Note: the PDK is modified. The flow below ran on ASAP7 with modified .lib files, in which the cells' delays, pin capacitances and power were randomly rescaled. The results are therefore not those of the original ASAP7. The other PDK files (.lef, .gds, wire RC) are unchanged.

<file path="config.mk">
export PLATFORM = asap7
export DESIGN_NAME = sram_ctrl
export DESIGN_NICKNAME = d
export VERILOG_FILES = /design/src/rtl/sram_ctrl.sv
export SDC_FILE = /design/constraint.sdc
export NUM_CORES = 1
export LEC_CHECK = 0
export BUFFER_PORTS_ARGS = -buffer_cell BUFx2_ASAP7_75t_R
export CORE_ASPECT_RATIO = 0.7
export CORE_MARGIN = 1.5
export CORE_UTILIZATION = 52
export CORNER = WC
export DETAILED_ROUTE_END_ITERATION = 8
export PLACE_DENSITY = 0.85
export REMOVE_ABC_BUFFERS = 1
export SYNTH_ARGS = -nofsm -noshare
export SYNTH_HDL_FRONTEND = slang
export SYNTH_SLANG_ARGS = --single-unit
export TNS_END_PERCENT = 30
export WC_NLDM_LIB_FILES = /design/modified/asap7sc7p5t_AO_RVT_SS_nldm_211120.lib /design/modified/asap7sc7p5t_INVBUF_RVT_SS_nldm_220122.lib /design/modified/asap7sc7p5t_OA_RVT_SS_nldm_211120.lib /design/modified/asap7sc7p5t_SIMPLE_RVT_SS_nldm_211120.lib /design/modified/asap7sc7p5t_SEQ_RVT_SS_nldm_220123.lib
</file>
<file path="constraint.sdc">
# times in ps, capacitances in fF
create_clock -name clk -period 550 [get_ports clk]
set_input_delay 82.5 -clock clk [delete_from_list [all_inputs] [get_ports clk]]
set_output_delay 82.5 -clock clk [all_outputs]
set_load 5 [all_outputs]
</file>
<file path="src/rtl/sram_ctrl.sv">
// Single-request initiator for the asynchronous-strobe SRAM: sequences cs/addr/din
// around a wr/rd strobe of STROBE_CYCLES cycles and returns a one-cycle response.
module sram_ctrl #(
    parameter int AW            = 8,
    parameter int DW            = 8,
    parameter int STROBE_CYCLES = 2
) (
    input  logic          clk,
    input  logic          rst_n,
    input  logic          req_valid,
    output logic          req_ready,
    input  logic          req_we,
    input  logic [AW-1:0] req_addr,
    input  logic [DW-1:0] req_wdata,
    output logic          resp_valid,
    output logic [DW-1:0] resp_rdata,
    output logic          sram_cs,
    output logic          sram_wr,
    output logic          sram_rd,
    output logic [AW-1:0] sram_addr,
    output logic [DW-1:0] sram_din,
    input  logic [DW-1:0] sram_dout
);

    typedef enum logic [1:0] {IDLE, SETUP, STROBE, HOLD} state_t;

    localparam logic [3:0] CNT_LOAD = 4'(STROBE_CYCLES - 1);

    state_t        state_q, state_d;
    logic          we_q, we_d;
    logic [3:0]    cnt_q, cnt_d;
    logic          ready_q, ready_d;
    logic          resp_valid_q, resp_valid_d;
    logic [DW-1:0] rdata_q, rdata_d;
    logic          cs_q, cs_d;
    logic          wr_q, wr_d;
    logic          rd_q, rd_d;
    logic [AW-1:0] addr_q, addr_d;
    logic [DW-1:0] din_q, din_d;

    // Every output is the registered image of the state it belongs to, so the
    // next-state logic also computes the next value of each pin.
    always_comb begin
        state_d      = state_q;
        we_d         = we_q;
        cnt_d        = cnt_q;
        ready_d      = ready_q;
        resp_valid_d = 1'b0;
        rdata_d      = rdata_q;
        cs_d         = cs_q;
        wr_d         = wr_q;
        rd_d         = rd_q;
        addr_d       = addr_q;
        din_d        = din_q;
        case (state_q)
            IDLE: begin
                if (req_valid && ready_q) begin
                    state_d = SETUP;
                    we_d    = req_we;
                    addr_d  = req_addr;
                    din_d   = req_wdata;
                    cs_d    = 1'b1;
                    ready_d = 1'b0;
                end
            end
            SETUP: begin
                state_d = STROBE;
                cnt_d   = CNT_LOAD;
                wr_d    = we_q;
                rd_d    = !we_q;
            end
            STROBE: begin
                if (cnt_q == 4'd0) begin
                    state_d      = HOLD;
                    wr_d         = 1'b0;
                    rd_d         = 1'b0;
                    resp_valid_d = 1'b1;
                    if (!we_q) begin
                        rdata_d = sram_dout;
                    end
                end else begin
                    cnt_d = cnt_q - 4'd1;
                end
            end
            HOLD: begin
                state_d = IDLE;
                cs_d    = 1'b0;
                ready_d = 1'b1;
            end
            default: begin
                state_d = IDLE;
                cs_d    = 1'b0;
                wr_d    = 1'b0;
                rd_d    = 1'b0;
                ready_d = 1'b1;
            end
        endcase
    end

    always_ff @(posedge clk or negedge rst_n) begin
        if (!rst_n) begin
            state_q      <= IDLE;
            we_q         <= 1'b0;
            cnt_q        <= 4'd0;
            ready_q      <= 1'b1;
            resp_valid_q <= 1'b0;
            rdata_q      <= '0;
            cs_q         <= 1'b0;
            wr_q         <= 1'b0;
            rd_q         <= 1'b0;
            addr_q       <= '0;
            din_q        <= '0;
        end else begin
            state_q      <= state_d;
            we_q         <= we_d;
            cnt_q        <= cnt_d;
            ready_q      <= ready_d;
            resp_valid_q <= resp_valid_d;
            rdata_q      <= rdata_d;
            cs_q         <= cs_d;
            wr_q         <= wr_d;
            rd_q         <= rd_d;
            addr_q       <= addr_d;
            din_q        <= din_d;
        end
    end

    assign req_ready  = ready_q;
    assign resp_valid = resp_valid_q;
    assign resp_rdata = rdata_q;
    assign sram_cs    = cs_q;
    assign sram_wr    = wr_q;
    assign sram_rd    = rd_q;
    assign sram_addr  = addr_q;
    assign sram_din   = din_q;

endmodule

</file>
<file path="asap7_excerpts/config.mk">
# Some lines of asap7/config.mk
# The design's config.mk overrides what is set with ?=.
export DONT_USE_CELLS          = *x1p*_ASAP7* *xp*_ASAP7*
export DONT_USE_CELLS          += SDF* ICG*
export IO_PLACER_H             ?= M4
export IO_PLACER_V             ?= M5
export MIN_ROUTING_LAYER       ?= M2
export MIN_CLK_ROUTING_LAYER   ?= M4
export MAX_ROUTING_LAYER       ?= M7
</file>
<file path="asap7_excerpts/tech.lef">
# Some lines of asap7/lef/asap7_tech_1x_201209.lef
LAYER M1
  TYPE ROUTING ;
  DIRECTION VERTICAL ;
  PITCH 0.036 ;
  WIDTH 0.018 ;
END M1
LAYER M2
  TYPE ROUTING ;
  DIRECTION HORIZONTAL ;
  WIDTH 0.018 ;
  PITCH 0.045 0.036 ;
END M2
LAYER M3
  TYPE ROUTING ;
  DIRECTION VERTICAL ;
  PITCH 0.036 ;
  WIDTH 0.018 ;
END M3
LAYER M4
  TYPE ROUTING ;
  DIRECTION HORIZONTAL ;
  PITCH 0.048 ;
  WIDTH 0.024 ;
END M4
LAYER M5
  TYPE ROUTING ;
  DIRECTION VERTICAL ;
  PITCH 0.048 ;
  WIDTH 0.024 ;
END M5
LAYER M6
  TYPE ROUTING ;
  DIRECTION HORIZONTAL ;
  PITCH 0.064 ;
  WIDTH 0.032 ;
END M6
LAYER M7
  TYPE ROUTING ;
  DIRECTION VERTICAL ;
  PITCH 0.064 ;
  WIDTH 0.032 ;
  TYPE ROUTING ;
  DIRECTION VERTICAL ;
END M7
# Some lines of asap7/lef/asap7sc7p5t_28_R_1x_220121a.lef
SITE asap7sc7p5t
  CLASS CORE ;
  SIZE 0.054 BY 0.270 ;
END asap7sc7p5t
</file>
<file path="asap7_excerpts/setRC.tcl">
# Some lines of asap7/setRC.tcl
# Resistance in kohm and capacitance in fF, per um of wire. Final timing uses extracted values instead.
set_layer_rc -layer M2 -resistance 4.62311E-02 -capacitance 1.84542E-01
set_layer_rc -layer M3 -resistance 3.63251E-02 -capacitance 1.53955E-01
set_layer_rc -layer M4 -resistance 2.03083E-02 -capacitance 1.89434E-01
set_layer_rc -layer M5 -resistance 1.93005E-02 -capacitance 1.71593E-01
set_layer_rc -layer M6 -resistance 1.18619E-02 -capacitance 1.76146E-01
set_layer_rc -layer M7 -resistance 1.25311E-02 -capacitance 1.47030E-01
set_wire_rc -signal -resistance 3.23151E-02 -capacitance 1.73323E-01
set_wire_rc -clock -resistance 5.13971E-02 -capacitance 1.44549E-01
</file>
<file path="asap7_excerpts/modified/cells.lib">
/* modified .lib: these are not the original PDK's values */
/* Excerpt of the modified library that the flow read. It holds, for a selection of cell families,
   the type with the most total area after synthesis of run 1. Some cells of the worst setup path
   after synthesis of run 1 are included. Delay tables are given for some arcs of that path, cut to
   the rows and columns near its slews and loads. Where several tables fit an arc's edges, the
   slowest sets its delay; tables that set no delay on this path are left out. Further tables are
   examples, with their first few index points only. All files have the units and conditions of the
   first. Everything else is left out. */
/* /design/modified/asap7sc7p5t_AO_RVT_SS_nldm_211120.lib (modified) */
library (asap7sc7p5t_AO_RVT_SS_nldm_211120) {
  delay_model : table_lookup;
  capacitive_load_unit (1,ff);
  leakage_power_unit : "1pW";
  time_unit : "1ps";
  voltage_unit : "1V";
  nom_voltage : 0.63;
  lu_table_template (delay_template_7x7_x1) {
    variable_1 : input_net_transition;
    variable_2 : total_output_net_capacitance;
  }
  power_lut_template (power_template_7x7_x1) {
    variable_1 : input_transition_time;
    variable_2 : total_output_net_capacitance;
  }
  cell (AO21x1_ASAP7_75t_R) {
    area : 0.08748;
    leakage_power () {
      value : 1196.68;
    }
    pin (Y) {
      direction : output;
      function : "(A1 * A2) + (B)";
      internal_power () {
        related_pin : "B";
        when : "(!A1 * !A2)";
        rise_power (power_template_7x7_x1) {
          index_1 ("5, 10");
          index_2 ("0.72, 1.44");
          values ( \
            "0.0866958, 0.0895398", \
            "0.0841845, 0.0871386" \
          );
        }
      }
    }
    pin (A1) {
      direction : input;
      capacitance : 0.550521;
    }
    pin (A2) {
      direction : input;
      capacitance : 0.56523;
    }
    pin (B) {
      direction : input;
      capacitance : 0.566181;
    }
  }
  cell (AO21x2_ASAP7_75t_R) {
    area : 0.10206;
    pin (Y) {
      direction : output;
      function : "(A1 * A2) + (B)";
      timing () {
        related_pin : "B";
        timing_sense : positive_unate;
        timing_type : combinational;
        when : "(!A1 * A2)";
        cell_rise (delay_template_7x7_x1) {
          index_1 ("20, 40");
          index_2 ("1.44, 2.88");
          values ( \
            "38.4706, 45.6508", \
            "47.7027, 54.9103" \
          );
        }
      }
    }
    pin (A1) {
      direction : input;
      capacitance : 0.551;
    }
    pin (A2) {
      direction : input;
      capacitance : 0.566764;
    }
    pin (B) {
      direction : input;
      capacitance : 0.567408;
    }
  }
}
/* /design/modified/asap7sc7p5t_INVBUF_RVT_SS_nldm_220122.lib (modified) */
library (asap7sc7p5t_INVBUF_RVT_SS_nldm_211120) {
  lu_table_template (delay_template_7x7_x1) {
    variable_1 : input_net_transition;
    variable_2 : total_output_net_capacitance;
  }
  cell (BUFx6f_ASAP7_75t_R) {
    area : 0.1458;
    leakage_power () {
      value : 3338.05;
    }
    pin (Y) {
      direction : output;
      function : "A";
      timing () {
        related_pin : "A";
        timing_sense : positive_unate;
        timing_type : combinational;
        cell_rise (delay_template_7x7_x1) {
          index_1 ("40, 80");
          index_2 ("2.88, 5.76, 11.52");
          values ( \
            "45.0974, 50.248, 59.5763", \
            "57.9092, 63.3282, 72.7889" \
          );
        }
      }
    }
    pin (A) {
      direction : input;
      capacitance : 1.11924;
    }
  }
  cell (INVx1_ASAP7_75t_R) {
    area : 0.04374;
    leakage_power () {
      value : 502.082;
    }
    pin (Y) {
      direction : output;
      function : "!A";
      timing () {
        related_pin : "A";
        timing_sense : negative_unate;
        timing_type : combinational;
        cell_rise (delay_template_7x7_x1) {
          index_1 ("5, 10");
          index_2 ("0.72, 1.44, 2.88");
          values ( \
            "17.3881, 25.5908, 41.7877", \
            "20.4846, 28.7439, 44.9594" \
          );
        }
      }
    }
    pin (A) {
      direction : input;
      capacitance : 0.532465;
    }
  }
}
/* /design/modified/asap7sc7p5t_OA_RVT_SS_nldm_211120.lib (modified) */
library (asap7sc7p5t_OA_RVT_SS_nldm_211120) {
  lu_table_template (delay_template_7x7_x1) {
    variable_1 : input_net_transition;
    variable_2 : total_output_net_capacitance;
  }
  cell (OA211x2_ASAP7_75t_R) {
    area : 0.11664;
    leakage_power () {
      value : 1571.3;
    }
    pin (Y) {
      direction : output;
      function : "(A1 * B * C) + (A2 * B * C)";
      timing () {
        related_pin : "A1";
        timing_sense : positive_unate;
        timing_type : combinational;
        cell_rise (delay_template_7x7_x1) {
          index_1 ("5, 10, 20");
          index_2 ("1.44, 2.88, 5.76");
          values ( \
            "54.4808, 63.8761, 79.6031", \
            "56.4788, 65.8511, 81.597", \
            "60.7431, 70.1427, 85.8612" \
          );
        }
      }
    }
    pin (A1) {
      direction : input;
      capacitance : 0.538496;
    }
    pin (A2) {
      direction : input;
      capacitance : 0.57287;
    }
    pin (B) {
      direction : input;
      capacitance : 0.434281;
    }
    pin (C) {
      direction : input;
      capacitance : 0.446436;
    }
  }
}
/* /design/modified/asap7sc7p5t_SIMPLE_RVT_SS_nldm_211120.lib (modified) */
library (asap7sc7p5t_SIMPLE_RVT_SS_nldm_211120) {
  lu_table_template (delay_template_7x7_x1) {
    variable_1 : input_net_transition;
    variable_2 : total_output_net_capacitance;
  }
  power_lut_template (power_template_7x7_x1) {
    variable_1 : input_transition_time;
    variable_2 : total_output_net_capacitance;
  }
  cell (AND3x1_ASAP7_75t_R) {
    area : 0.08748;
    leakage_power () {
      value : 1929.98;
    }
    pin (Y) {
      direction : output;
      function : "(A * B * C)";
      internal_power () {
        related_pin : "C";
        rise_power (power_template_7x7_x1) {
          index_1 ("5, 10, 20");
          index_2 ("0.72, 1.44, 2.88");
          values ( \
            "0.0702708, 0.0728821, 0.0755671", \
            "0.0685938, 0.071147, 0.0738293", \
            "0.0662577, 0.0686494, 0.0712741" \
          );
        }
      }
    }
    pin (A) {
      direction : input;
      capacitance : 0.685835;
    }
    pin (B) {
      direction : input;
      capacitance : 0.638916;
    }
    pin (C) {
      direction : input;
      capacitance : 0.637929;
    }
  }
  cell (AND5x1_ASAP7_75t_R) {
    area : 0.11664;
    pin (Y) {
      direction : output;
      function : "(A * B * C * D * E)";
      timing () {
        related_pin : "E";
        timing_sense : positive_unate;
        timing_type : combinational;
        cell_rise (delay_template_7x7_x1) {
          index_1 ("20, 40");
          index_2 ("5.76, 11.52, 23.04");
          values ( \
            "152.725, 213.558, 332.571", \
            "157.963, 218.812, 337.809" \
          );
        }
      }
    }
    pin (A) {
      direction : input;
      capacitance : 0.60128;
    }
    pin (B) {
      direction : input;
      capacitance : 0.541358;
    }
    pin (C) {
      direction : input;
      capacitance : 0.539702;
    }
    pin (D) {
      direction : input;
      capacitance : 0.539343;
    }
    pin (E) {
      direction : input;
      capacitance : 0.586867;
    }
  }
  cell (NAND2x1_ASAP7_75t_R) {
    area : 0.08748;
    leakage_power () {
      value : 1336.07;
    }
    pin (Y) {
      direction : output;
      function : "(!A) + (!B)";
      timing () {
        related_pin : "A";
        timing_sense : negative_unate;
        timing_type : combinational;
        cell_rise (delay_template_7x7_x1) {
          index_1 ("5, 10");
          index_2 ("0.72, 1.44");
          values ( \
            "18.1154, 23.8596", \
            "20.1053, 25.8988" \
          );
        }
      }
    }
    pin (A) {
      direction : input;
      capacitance : 1.01739;
    }
    pin (B) {
      direction : input;
      capacitance : 1.01689;
    }
  }
  cell (NOR2x1_ASAP7_75t_R) {
    area : 0.08748;
    leakage_power () {
      value : 1176.7;
    }
    pin (Y) {
      direction : output;
      function : "(!A * !B)";
      timing () {
        related_pin : "A";
        timing_sense : negative_unate;
        timing_type : combinational;
        cell_rise (delay_template_7x7_x1) {
          index_1 ("5, 10, 20");
          index_2 ("0.72, 1.44");
          values ( \
            "21.0565, 28.0781", \
            "23.521, 30.5947", \
            "27.7873, 34.9139" \
          );
        }
      }
    }
    pin (A) {
      direction : input;
      capacitance : 1.05303;
    }
    pin (B) {
      direction : input;
      capacitance : 1.07033;
    }
  }
  cell (OR2x2_ASAP7_75t_R) {
    area : 0.08748;
    leakage_power () {
      value : 2081.09;
    }
    pin (Y) {
      direction : output;
      function : "(A) + (B)";
      timing () {
        related_pin : "A";
        timing_sense : positive_unate;
        timing_type : combinational;
        cell_rise (delay_template_7x7_x1) {
          index_1 ("5, 10");
          index_2 ("1.44, 2.88, 5.76");
          values ( \
            "28.6251, 34.4477, 44.9861", \
            "30.6914, 36.5085, 47.0801" \
          );
        }
      }
    }
    pin (A) {
      direction : input;
      capacitance : 0.567641;
    }
    pin (B) {
      direction : input;
      capacitance : 0.584185;
    }
  }
  cell (TIEHIx1_ASAP7_75t_R) {
    area : 0.04374;
    leakage_power () {
      value : 1.01567;
    }
    pin (H) {
      direction : output;
      function : "1";
    }
  }
  cell (XOR2x2_ASAP7_75t_R) {
    area : 0.16038;
    leakage_power () {
      value : 2797.8;
    }
    pin (Y) {
      direction : output;
      function : "(A * !B) + (!A * B)";
      timing () {
        related_pin : "A";
        timing_sense : positive_unate;
        timing_type : combinational;
        when : "!B";
        cell_rise (delay_template_7x7_x1) {
          index_1 ("5, 10");
          index_2 ("1.44, 2.88");
          values ( \
            "67.061, 79.4561", \
            "70.018, 82.3866" \
          );
        }
      }
    }
    pin (A) {
      direction : input;
      capacitance : 0.821837;
    }
    pin (B) {
      direction : input;
      capacitance : 0.874121;
    }
  }
}
/* /design/modified/asap7sc7p5t_SEQ_RVT_SS_nldm_220123.lib (modified) */
library (asap7sc7p5t_SEQ_RVT_SS_nldm_220123) {
  lu_table_template (delay_template_7x7) {
    variable_1 : input_net_transition;
    variable_2 : total_output_net_capacitance;
  }
  power_lut_template (passive_power_template_7x1) {
    variable_1 : input_transition_time;
  }
  cell (DFFASRHQNx1_ASAP7_75t_R) {
    area : 0.37908;
    leakage_power () {
      value : 2602.85;
    }
    pin (QN) {
      direction : output;
      function : "IQN";
      timing () {
        related_pin : "CLK";
        timing_sense : non_unate;
        timing_type : rising_edge;
        cell_rise (delay_template_7x7) {
          index_1 ("5, 10");
          index_2 ("0.72, 1.44");
          values ( \
            "82.9522, 91.8961", \
            "84.9784, 93.9385" \
          );
        }
      }
    }
    pin (CLK) {
      direction : input;
      capacitance : 0.355865;
      internal_power () {
        when : "(!D * !RESETN * !SETN * !QN)";
        rise_power (passive_power_template_7x1) {
          index_1 ("5, 10");
          values ( \
            "0.188919, 0.187519" \
          );
        }
      }
    }
    pin (D) {
      direction : input;
      capacitance : 0.432805;
    }
    pin (RESETN) {
      direction : input;
      capacitance : 0.5773;
    }
    pin (SETN) {
      direction : input;
      capacitance : 0.841656;
    }
    ff (IQN,IQNN) {
      clear : "!SETN";
      clocked_on : "CLK";
      next_state : "!D";
      preset : "!RESETN";
    }
  }
}
</file>
The following results are with the modified .lib, not the original.
* Yosys cells after proc, flatten, opt, wreduce, memory -nomap -nowiden
Index checks and enable logic that the tools add are counted.
** Word-level totals
- Register bits :: 36
- Bits in latches :: 0
- RAM bits :: 0
- Bits in read-only memories :: 0
- Input bits :: 28
- Output and inout port bits :: 29
- Logic and storage cells :: 45
- Memories :: 0
** Operators by class
- Add/subtract/negate cells :: 1
- $mul :: 0
- Div/mod/pow operators :: 0
- Magnitude comparators :: 0
- Equal/unequal tests :: 6
- Shifts and indexed selects :: 0
- Muxes and demuxes :: 14
- Bitwise gates (word level) :: 1
- Reduce and logical (&&, ||, !) cells :: 12
** Operators by type and width (count)
- $reduce_and A2 Y1 :: 5
- $pmux W1 S2 :: 4
- $pmux W2 S4 :: 1
- $pmux W4 S2 :: 1
- $ne A2 B2 Y1 const B :: 3
- $mux W1 :: 5
- $eq A2 B2 Y1 const B :: 2
- $logic_not A4 Y1 :: 1
- $mux W2 :: 2
- $mux W4 :: 1
- $reduce_bool A2 Y1 :: 2
- $sub A4 B1 Y4 const B :: 1
- $reduce_and A3 Y1 :: 1
- $eq A2 B1 Y1 const B :: 1
- $logic_not A2 Y1 :: 1
- $logic_and A1 B1 Y1 :: 1
- $logic_not A1 Y1 :: 1
- $not A1 Y1 :: 1

* Logic depth before layout (Yosys ltp)
Gate-level depths: netlist of run 1.
- Depth in word-level cells :: 3
- Depth in mapped cells :: 5
- Gate-level depth less buffers :: 3

* Least setup slack after synthesis of run 1
Ideal clock, no wire load.
- Path type :: reg-to-reg
- From :: reg cnt_q[0]
- To :: reg rdata_q[2] (netlist: resp_rdata[2])
- Setup time :: 40.2 ps
- Data arrival time :: 425.3 ps
- Required time :: 509.8 ps
- Setup slack :: 84.4 ps
- Cell stages (with the launch flop) :: 6
- Path buffers :: 2
- Period minus slack after synthesis :: 465.6 ps
- Cells stage by stage :: DFFASRHQNx1 BUFx6f AND4x2 BUFx6f AND5x1 AO21x2
** Between the ends
- Longest elaborated chain between the ends :: 2
** Ends and longest elaborated chain
- start, declared :: RTL line 31 : logic [3:0] cnt_q, cnt_d;
- start signal, assigned :: RTL line 116 : cnt_q <= cnt_d;
- $logic_not A4 Y1 :: RTL line 73 : if (cnt_q == 4'd0) begin
- $reduce_and A3 Y1 (no source line)
- end signal, assigned :: RTL line 119 : rdata_q <= rdata_d;
- end, declared :: RTL line 34 : logic [DW-1:0] rdata_q, rdata_d;
Every way passes these cells.
A chain may end at the register's enable or synchronous reset.

* Final worst setup path of run 1
- From :: reg ready_q (netlist: req_ready)
- To :: out req_ready
** RTL lines
- start, declared :: RTL line 32 : logic ready_q, ready_d;
- start signal, assigned :: RTL line 117 : ready_q <= ready_d;
- end, declared :: RTL line 11 : output logic req_ready,
No word-level cell between the ends.

* Cells and area after synthesis of run 1, for the excerpt's cell types
** Instances and area
- DFFASRHQNx1 :: count 36, area 13.647 um2
- AO21x1 :: count 22, area 1.925 um2
- AND3x1 :: count 19, area 1.662 um2
- INVx1 :: count 34, area 1.487 um2
- AND5x1 :: count 8, area 0.933 um2
- AO21x2 :: count 8, area 0.816 um2
- BUFx6f :: count 3, area 0.437 um2
- NAND2x1 :: count 4, area 0.350 um2
- OA211x2 :: count 3, area 0.350 um2
- NOR2x1 :: count 3, area 0.262 um2
- OR2x2 :: count 3, area 0.262 um2
- XOR2x2 :: count 1, area 0.160 um2
- TIEHIx1 :: count 1, area 0.044 um2
- types not in the excerpt (13) :: count 21, area 2.172 um2
- total :: count 166, area 24.509 um2

* Worst setup path after synthesis of run 1, arc by arc
Ideal clock, no wire load.
** Start of the path
- Path type :: reg-to-reg
- Clock arrival at the launching flip-flop :: 0.0 ps
** Arc by arc
- DFFASRHQNx1 :: timing arc CLK->QN, edges rise->rise, slew at the input 0.0 ps, fanout 1, output load 1.12 fF, arc delay 85.9 ps
- BUFx6f :: timing arc A->Y, edges rise->rise, slew at the input 40.0 ps, fanout 6, output load 5.16 fF, arc delay 49.2 ps
- AND4x2 :: timing arc C->Y, edges rise->rise, slew at the input 26.5 ps, fanout 2, output load 1.80 fF, arc delay 93.4 ps
- BUFx6f :: timing arc A->Y, edges rise->rise, slew at the input 48.4 ps, fanout 10, output load 6.26 fF, arc delay 53.8 ps
- AND5x1 :: timing arc E->Y, edges rise->rise, slew at the input 30.4 ps, fanout 1, output load 0.56 fF, arc delay 100.6 ps
- AO21x2 :: timing arc B->Y, edges rise->rise, slew at the input 39.7 ps, fanout 1, output load 0.43 fF, arc delay 42.5 ps
** End of the path
- Data arrival time :: 425.3 ps
- Required time :: 509.8 ps
- Setup slack :: 84.4 ps

The following results are with the modified .lib, not the original.
==> impl_metrics.csv, run 1 <==
group,metric,value,unit
outcome,status,"completed",
hold_path,hp-class,"input port to async pin",
clocking,clkSinkCount,36,
detailed_routing,drt_pass1_iterations,3,
setup_path,crit_fanout,11,
floorplan,core.rowCount,20,
timing,worst_slew_pin_slew,256,ps
placed_design,hpwl,400,µm
clocking,cts_tree,"built",
timing,min_period,523,ps
timing,clock_skew,9.47,ps
placed_design,pre_cts_ws,68.8,ps
setup_path,rrSetupSlack,56,ps
logic_synthesis,syn_area,24.5,µm²
global_routing,grt_pass1_wl,825,µm
timing,hold_violations,0,
flow_run,cap_violations,0,
timing,worst_slack,27.1,ps
setup_path,rr_worst_depth,3,
detailed_routing,num_vias,1918,
placed_design,dpl_cell_area,31.0,µm²
clocking,numCtsBuffers,5,
logic_synthesis,synthSimpleGateAreaFrac,17.0,%
layout,stdcell_area,32.4,µm²
layout,fin_nets,301,
floorplan,die_w,11.2,µm
clocking,clk_pin_slew_worst_paths,64,ps
layout,layout_common_cells,"82 x BUFx2, 36 x DFFASRHQNx1, 36 x TIEHIx1",
timing,finalCritPeriodShare,95.1,%
detailed_routing,wl_m2,181,µm
setup_path,path_class,"flip-flop to primary output",
global_routing,grt_pass1_vias,1820,
timing,maxSlewViolCount,0,
floorplan,core_area,44.0,µm²
logic_synthesis,syn-instance-count,166,
layout,fin_cells,314,
layout,syn_to_final_growth,32.2,%
detailed_routing,m3RoutedLength,233,µm
logic_synthesis,seq_area_frac_synth,55.7,%
layout,final_util,73.6,%
setup_path,crit_required,468,ps
detailed_routing,dr_wl_m4,57,µm
power,power.density,10200,nW/µm²
logic_synthesis,yosys_warnings,1,
placed_design,globalplace.congestion,0.527,
global_routing,grt_max_degree,27,
logic_synthesis,synth_comb_area_leader,"simple AND/OR/NAND/NOR gates",
detailed_routing,vias_per_cell,6.11,
logic_synthesis,synth_seq_cells,36,
setup_path,r2r-start,"state_q[1]",
detailed_routing,drt_iter0_markers,28,
floorplan,chipHeight,8.74,µm
placed_design,dp.cells,297,
global_routing,grt_overflow_total,0,
power,peakVddDrop,3680,µV
logic_synthesis,synth.avg_cell_area,0.148,µm²
setup_path,worstPathArrival,440,ps
detailed_routing,drcViolationCount,0,
layout,fill_cells,239,
timing,setup_viol,0,
logic_synthesis,ys_types,26,
clocking,htreeDepth,2,
clocking,clockBufferDepth,2,
logic_synthesis,synth_compound_area_share,15.6,%
setup_path,end_kind,"primary output",
detailed_routing,ant_nets,0,
floorplan,io_pins,57,
global_routing,grt_usage,6.50,%
power,p_leak,218,nW
placed_design,portBuffers,56,
logic_synthesis,synth_fa_ha_area_share,0,%
layout,multi_input_area,8.14,µm²
timing,fin_tns_setup,0,ps
detailed_routing,wl,509,µm
floorplan,start_util,55.7,%
layout,drive_above_1_share,37.6,%
timing,slew-limit-headroom,20.0,%
layout,n_antenna_cell,0,
layout,final_common_cell,"BUFx2",
floorplan,die-area,98.0,µm²
timing,rsz0062_at_grt,"false",
detailed_routing,wl_per_cell,1.62,µm
layout,regArea,13.6,µm²
timing,max_freq,1910,MHz
clocking,clkLatencyLatePin,108,ps
clocking,cts-root-buf,"BUFx2",
setup_path,startpoint_type,"flip-flop",
logic_synthesis,synth-xor-area-share,0.654,%
setup_path,r2r_end,"resp_rdata[7]",
==> routing by layer <==
layer,vias to the layer above,share of wire [%],global-route usage [%]
M3,154,46,12.0
M4,47,11,2.15
M6,0,0,0
M7,-,0,0
M5,0,7.5,3.46
M1,726,-,-
M2,991,36,14.5
==> how the worst max path moves through the flow <==
stage                     slack, ps  cells after the start            end  startpoint
final                            27                      3      req_ready   req_ready
after detailed placement         69                      3  resp_rdata[7]    cnt_q[2]
after floorplan                -154                      3   sram_addr[0]  state_q[0]
after CTS                         5                      3      req_ready   req_ready
after global placement           73                      3  resp_rdata[0]    cnt_q[2]
after global routing              6                      3      req_ready   req_ready
==> cell families after synthesis <==
group                     Yosys count
and+or+nand+nor                    43
other                               1
xor gates and xnor gates            1
AOI/OAI and AO/OA                  39
buffers and inverters              46
DFF                                36
==> power breakdown <==
part / leakage [nW] / total, mW / internal [mW] / switching [mW]
clock: 7.12 / 0.0375 / 0.0195 / 0.0180
combinational: 159 / 0.195 / 0.0827 / 0.112
sequential: 52.0 / 0.0970 / 0.0843 / 0.0127
total: 218 / 0.329 / 0.186 / 0.142
==> area by class of cell <==
class                      instances  share of cell area [%]
inverter                          34                    4.72
clock inverter                     2                   0.360
timing repair buffer              77                    17.3
multi-input combinational         83                    25.1
tap                               40                    3.60
sequential                        36                    42.1
tie                               36                    4.86
clock buffer                       6                    1.93
==> cell usage after synthesis <==
cell type    instances  area share [%]
INVx1               34             6.1
BUFx3                4             1.4
AND3x2               1            0.42
OA211x2              3             1.4
XOR2x2               1            0.65
AO21x2               8             3.3
DFFASRHQNx1         36              56
OAI22x1              1            0.59
TIEHIx1              1            0.18
BUFx4f               1            0.48
NAND3x1              1            0.65
OR3x1                1            0.36
NOR2x1               3             1.1
NAND2x1              4             1.4
BUFx6f               3             1.8
AO32x1               1            0.48
OR4x1                1            0.42
AND4x2               1            0.48
AND5x1               8             3.8
BUFx2                4             1.2
AND3x1              19             6.8
AOI21x1              1            0.48
AO21x1              22             7.9
OAI21x1              3             1.4
OR2x2                3             1.1
OR5x1                1            0.48
==> worst max-delay path, cell delays in order (launching register included) <==
cell and delay, ps:
DFFASRHQNx1 128, INVx4 58, BUFx2 74, BUFx2 71
==> per-stage QoR <==
step	hold WS, ps	total power [mW]
2_1_floorplan	35.4	0.230
3_3_place_gp	101	0.283
3_5_place_dp	102	0.285
4_1_cts	32.7	0.322
5_1_grt	31.5	0.341
6_report	31.2	0.329
==> timing repair <==
item,CTS,global route
hold endpoints to repair,2,0
setup buffers,0,8
hold buffers,1,0
gates resized for setup,1,1
setup endpoints to repair,1,1
pin swaps,0,0
==> registers in the layout (all words and copies together) (netlist names) <==
name / count
resp_valid: 1
we_q: 1
cnt_q: 4
req_ready: 1
sram_wr: 1
sram_rd: 1
resp_rdata: 8
sram_cs: 1
state_q: 2
sram_addr: 8
sram_din: 8
Power figures use the tool's default switching activity.
==> run 2: changes to the inputs <==
Settings changed: BUFFER_PORTS_ARGS -buffer_cell BUFx2_ASAP7_75t_R to unset, CORE_UTILIZATION 52 to 60, DONT_BUFFER_PORTS set to 1, PLACE_DENSITY 0.85 to 0.82.
The following results are with the modified .lib, not the original.
==> run 2 against run 1 <==
Design area is 15% lower. Critical path depth down 1. Utilization decreased by 2.7 points. Final cell count decreased by 21%. Maximum frequency increased by 1.4%. Register-to-register slack lost 21 ps. Routed wire length decreased by 1.8%. Sequential share of layout area up 7.2 points. First-iteration DRC count grew 3.6%.
==> impl_metrics.csv, run 2 (synthesis results as in run 1) <==
group,metric,value,unit
timing,worst_slew_pin_slew,228,ps
layout,layout_common_cells,"36 x DFFASRHQNx1, 36 x TIEHIx1, 33 x INVx1",
layout,n_antenna_cell,0,
power,peakVddDrop,3250,µV
detailed_routing,drt_iter0_markers,29,
setup_path,path_class,"flip-flop to primary output",
layout,syn_to_final_growth,13.0,%
detailed_routing,drcViolationCount,0,
floorplan,core_area,39.1,µm²
clocking,clockBufferDepth,2,
clocking,clk_pin_slew_worst_paths,61,ps
timing,worst_slack,34.3,ps
power,power.density,10400,nW/µm²
timing,rsz0062_at_grt,"false",
placed_design,portBuffers,0,
floorplan,die-area,88.8,µm²
setup_path,worstPathArrival,433,ps
layout,drive_above_1_share,18.2,%
timing,maxSlewViolCount,0,
global_routing,grt_pass1_wl,776,µm
detailed_routing,wl,500,µm
timing,clock_skew,9.84,ps
clocking,numCtsBuffers,5,
placed_design,hpwl,383,µm
setup_path,crit_required,468,ps
placed_design,pre_cts_ws,46.9,ps
detailed_routing,wl_per_cell,2.02,µm
global_routing,grt_pass1_vias,1507,
layout,fin_nets,236,
clocking,clkLatencyLatePin,105,ps
power,p_sw_share,46.3,%
outcome,status,"completed",
power,combPwrFrac,54.4,%
detailed_routing,ant_nets,0,
setup_path,cp_top_family,"buffers and inverters",
global_routing,grt_usage,6.95,%
detailed_routing,vias_per_cell,6.89,
clocking,htreeDepth,2,
timing,min_period,516,ps
layout,fill_cells,206,
power,power.internal,0.155,mW
floorplan,die_w,10.6,µm
timing,max_freq,1940,MHz
timing,fin_tns_setup,0,ps
global_routing,grt_max_degree,37,
setup_path,crit_fanout,21,
hold_path,worstHoldStart,"req_we",
power,pwr-share-seq,33.2,%
setup_path,crit_buf_inv,2,
hold_path,hp-class,"input port to flip-flop",
floorplan,io_pins,57,
timing,hold_violations,0,
clocking,cts_setup_buffers,0,
clocking,clkSinkCount,36,
power,power,0.289,mW
timing,finalCritPeriodShare,93.8,%
timing,setup_viol,0,
flow_run,cap_violations,0,
hold_path,holdPathStages,2,
clocking,cts-root-buf,"BUFx2",
setup_path,rr_worst_depth,4,
setup_path,critPathMaxStageDelay,119,ps
floorplan,start_util,62.7,%
setup_path,rrSetupSlack,35,ps
hold_path,holdPathEnd,"we_q",
setup_path,r2r_end,"resp_rdata[2]",
timing,hold_ws,7.38,ps
floorplan,chipHeight,8.35,µm
global_routing,grt_overflow_total,0,
power,switchingPower,0.134,mW
placed_design,globalplace.congestion,0.510,
power,p_leak,178,nW
setup_path,r2r-start,"state_q[0]",
power,p_clk_share,12.3,%
floorplan,core.rowCount,19,
timing,slew-limit-headroom,28.7,%
setup_path,crit_slowest_cell,"DFFASRHQNx1",
detailed_routing,drt_pass1_iterations,4,
setup_path,end_kind,"primary output",
setup_path,worstPathCellList,"INVx3, BUFx2",
detailed_routing,num_vias,1701,
setup_path,startpoint_type,"flip-flop",
clocking,cts_tree,"built",
## run 2: worst max path at each step
stage	slack, ps	cells after the start	startpoint	end
2_1_floorplan	-154	3	state_q[0]	sram_addr[0]
3_3_place_gp	62	4	state_q[0]	resp_rdata[5]
4_1_cts	1	2	req_ready	req_ready
3_5_place_dp	47	4	state_q[0]	resp_rdata[4]
6_report	34	2	req_ready	req_ready
5_1_grt	18	2	req_ready	req_ready
## run 2: layout make-up
cell class                      instances  area [µm²]  share of cell area [%]
Sequential cell                        36        13.6                    49.3
Multi-Input combinational cell         83        8.14                    29.4
Tie cell                               36        1.57                    5.68
Inverter                               34        1.52                    5.47
Tap cell                               38        1.11                    4.00
Timing Repair Buffer                   12        1.04                    3.74
Clock buffer                            8       0.685                    2.47
## run 2: repair_timing
item | 4_1_cts | 5_1_grt
hold buffers | 2 | 0
endpoints found under the hold margin | 36 | 0
setup endpoints to repair | 0 | 1
## run 2: per-layer routing
layer | track usage [%] | up-vias | wire, µm
M4 | 3.84 | 40 | 80
M6 | 0 | 0 | 0
M3 | 13.1 | 167 | 229
M1 | - | 596 | -
M7 | 0 | - | 0
M2 | 14.7 | 898 | 154
M5 | 2.61 | 0 | 35
## run 2: per-stage QoR
stage / util (%) / instance area, µm² / instances
after floorplan: - / 24.8 / 189
after global placement: 68.6 / 26.8 / 237
after detailed placement: 68.6 / 26.8 / 237
after CTS: 70.9 / 27.7 / 247
after global routing: 70.9 / 27.7 / 247
final: 70.9 / 27.7 / 247
## run 2: power groups by stage
| stage | logic (mW) | clock network (mW) | registers [mW] |
|---|---|---|---|
| final | 0.157 | 0.0356 | 0.0961 |
| after global routing | 0.164 | 0.0376 | 0.0972 |
| after CTS | 0.158 | 0.0357 | 0.0959 |
| after detailed placement | 0.156 | 0 | 0.0977 |
| after global placement | 0.153 | 0 | 0.0973 |
| after floorplan | 0.127 | 0 | 0.103 |
## run 2: worst reg2reg max path, delay by kind of cell (launching register included)
| kind | cells | stage delay, ps |
|---|---|---|
| buffers and inverters | 2 | 195 |
| AOI/OAI and AO/OA | 1 | 76 |
| DFF | 1 | 111 |
| and+or+nand+nor | 1 | 131 |
==> run 3: changes to the inputs <==
==> constraint.sdc (replaced) <==
# times in ps, capacitances in fF
create_clock -name clk -period 570 [get_ports clk]
set_input_delay 28.5 -clock clk [delete_from_list [all_inputs] [get_ports clk]]
set_output_delay 28.5 -clock clk [all_outputs]
set_load 5 [all_outputs]
The following results are with the modified .lib, not the original.
==> run 3 against run 2 <==
Power is 3.1% lower. Utilization is 7.5 points higher. Clock-buffer cell count is 2 lower. Register-to-register slack better by 5 ps. Combinational power hardly changed. Global-route usage is 1.1 points higher. Critical endpoint is now sram_din[7]. Clock power is 21% lower. Clock skew is 0.99 ps higher.
==> impl_metrics.csv, run 3 (synthesis results as in run 1) <==
group,metric,value,unit
outcome,status,"completed",
setup_path,worstPathArrival,607,ps
clocking,clkLatencyLatePin,109,ps
floorplan,chipHeight,8.35,µm
setup_path,startpoint_type,"flip-flop",
timing,hold_violations,0,
placed_design,dpl_cell_area,26.6,µm²
clocking,cts-root-buf,"BUFx2",
clocking,cts_tree,"built",
placed_design,hpwl,375,µm
layout,fin_nets,277,
global_routing,grt_overflow_total,0,
timing,min_period,530,ps
detailed_routing,wl,567,µm
detailed_routing,drt_pass1_iterations,4,
power,p_leak,212,nW
floorplan,die-area,88.8,µm²
detailed_routing,ant_nets,0,
power,peakVddDrop,2670,µV
floorplan,core.rowCount,19,
placed_design,globalplace.congestion,0.518,
detailed_routing,dr_wl_m4,91,µm
detailed_routing,m3RoutedLength,275,µm
detailed_routing,drcViolationCount,0,
clocking,clkSinkCount,36,
flow_run,cap_violations,0,
clocking,htreeDepth,2,
timing,finalCritPeriodShare,93.0,%
hold_path,hp-class,"input port to async pin",
floorplan,core_area,39.1,µm²
layout,final_common_cell,"BUFx2",
detailed_routing,vias_per_cell,6.72,
global_routing,grt_pass1_wl,884,µm
clocking,clockBufferDepth,2,
global_routing,grt_pass1_vias,1881,
floorplan,die_w,10.6,µm
timing,max_freq,1890,MHz
setup_path,crit_required,647,ps
detailed_routing,num_vias,1936,
timing,setup_viol,0,
clocking,numCtsBuffers,5,
layout,layout_common_cells,"54 x BUFx2, 36 x DFFASRHQNx1, 36 x TIEHIx1",
clocking,cts_setup_buffers,0,
layout,drive_above_1_share,32.0,%
timing,rsz0062_at_grt,"false",
timing,fin_tns_setup,0,ps
floorplan,start_util,62.7,%
detailed_routing,wl_m2,158,µm
timing,clock_skew,10.8,ps
setup_path,crit_fanout,12,
timing,maxSlewViolCount,0,
timing,slew-limit-headroom,16.1,%
global_routing,grt_usage,8.05,%
layout,stdcell_area,30.6,µm²
setup_path,end_kind,"flip-flop",
detailed_routing,top_layer,"M5",
global_routing,grt_max_degree,37,
detailed_routing,wl_per_cell,1.97,µm
detailed_routing,drt_iter0_markers,68,
setup_path,path_class,"flip-flop to flip-flop",
timing,worst_slew_pin_slew,269,ps
layout,n_antenna_cell,0,
placed_design,portBuffers,0,
floorplan,io_pins,57,
clocking,clk_pin_slew_worst_paths,60,ps
layout,syn_to_final_growth,25.0,%
power,power.density,9150,nW/µm²
run 3: cell count changes in the layout (fill, tap and decap cells not counted), sizes merged:
cell	change
BUF	+39
INV	+2
run 3: worst paths after layout:
check,slack [ps],depth (start not counted),endpoint,from
worst min register to register,101,1,sram_cs,sram_cs
worst max register to register,40,5,sram_din[7],state_q[1]
min in group clk,17,3,resp_rdata[1],sram_dout[1]
worst max-delay path,40,5,sram_din[7],state_q[1]
worst min-delay path,14,4,resp_rdata[3],rst_n
max in group asynchronous,480,4,req_ready,rst_n
run 3: area by class of cell:
| class | count | area (µm²) |
|---|---|---|
| Timing Repair Buffer | 53 | 4.08 |
| Sequential cell | 36 | 13.6 |
| Tie cell | 36 | 1.57 |
| Inverter | 34 | 1.50 |
| Clock buffer | 6 | 0.437 |
| Fill cell | 186 | 8.43 |
| Clock inverter | 2 | 0.131 |
| Multi-Input combinational cell | 83 | 8.15 |
| Tap cell | 38 | 1.11 |
run 3: timing repair:
| action | CTS | global route |
|---|---|---|
| hold buffers | 46 | 0 |
| setup endpoints to repair | 0 | 4 |
| endpoints found under the hold margin | 61 | 0 |
run 3: per-stage QoR:
| step | std cells | hold WS [ps] | setup slack (ps) | util [%] | power [mW] |
|---|---|---|---|---|---|
| 5_1_grt | 288 | 9.54 | 25.6 | 78.4 | 0.289 |
| 4_1_cts | 288 | 13.4 | 31.3 | 78.4 | 0.278 |
| 2_1_floorplan | 189 | -18.6 | -134 | - | 0.222 |
| 6_report | 288 | 13.6 | 40.1 | 78.4 | 0.280 |
| 3_3_place_gp | 234 | -13.5 | 68.3 | 68.0 | 0.240 |
| 3_5_place_dp | 234 | -13.5 | 64.8 | 68.0 | 0.243 |
run 3: report_power, final:
part,internal (mW),total [mW],switching [mW]
Combinational,0.0544,0.159,0.104
Clock,0.0116,0.0283,0.0167
Sequential,0.0813,0.0933,0.0119
run 3: metal layers:
| layer | vias up | track usage [%] |
|---|---|---|
| M7 | - | 0 |
| M6 | 0 | 0 |
| M5 | 0 | 3.43 |
| M4 | 41 | 3.84 |
| M3 | 204 | 17.0 |
| M2 | 1013 | 15.2 |
| M1 | 678 | - |
run 3: critical path, stage by stage, from the launching register on:
cell and delay [ps]:
DFFASRHQNx1 130, AND3x2 123, BUFx3 87, AND3x1 78, BUFx2 47, AO21x1 33
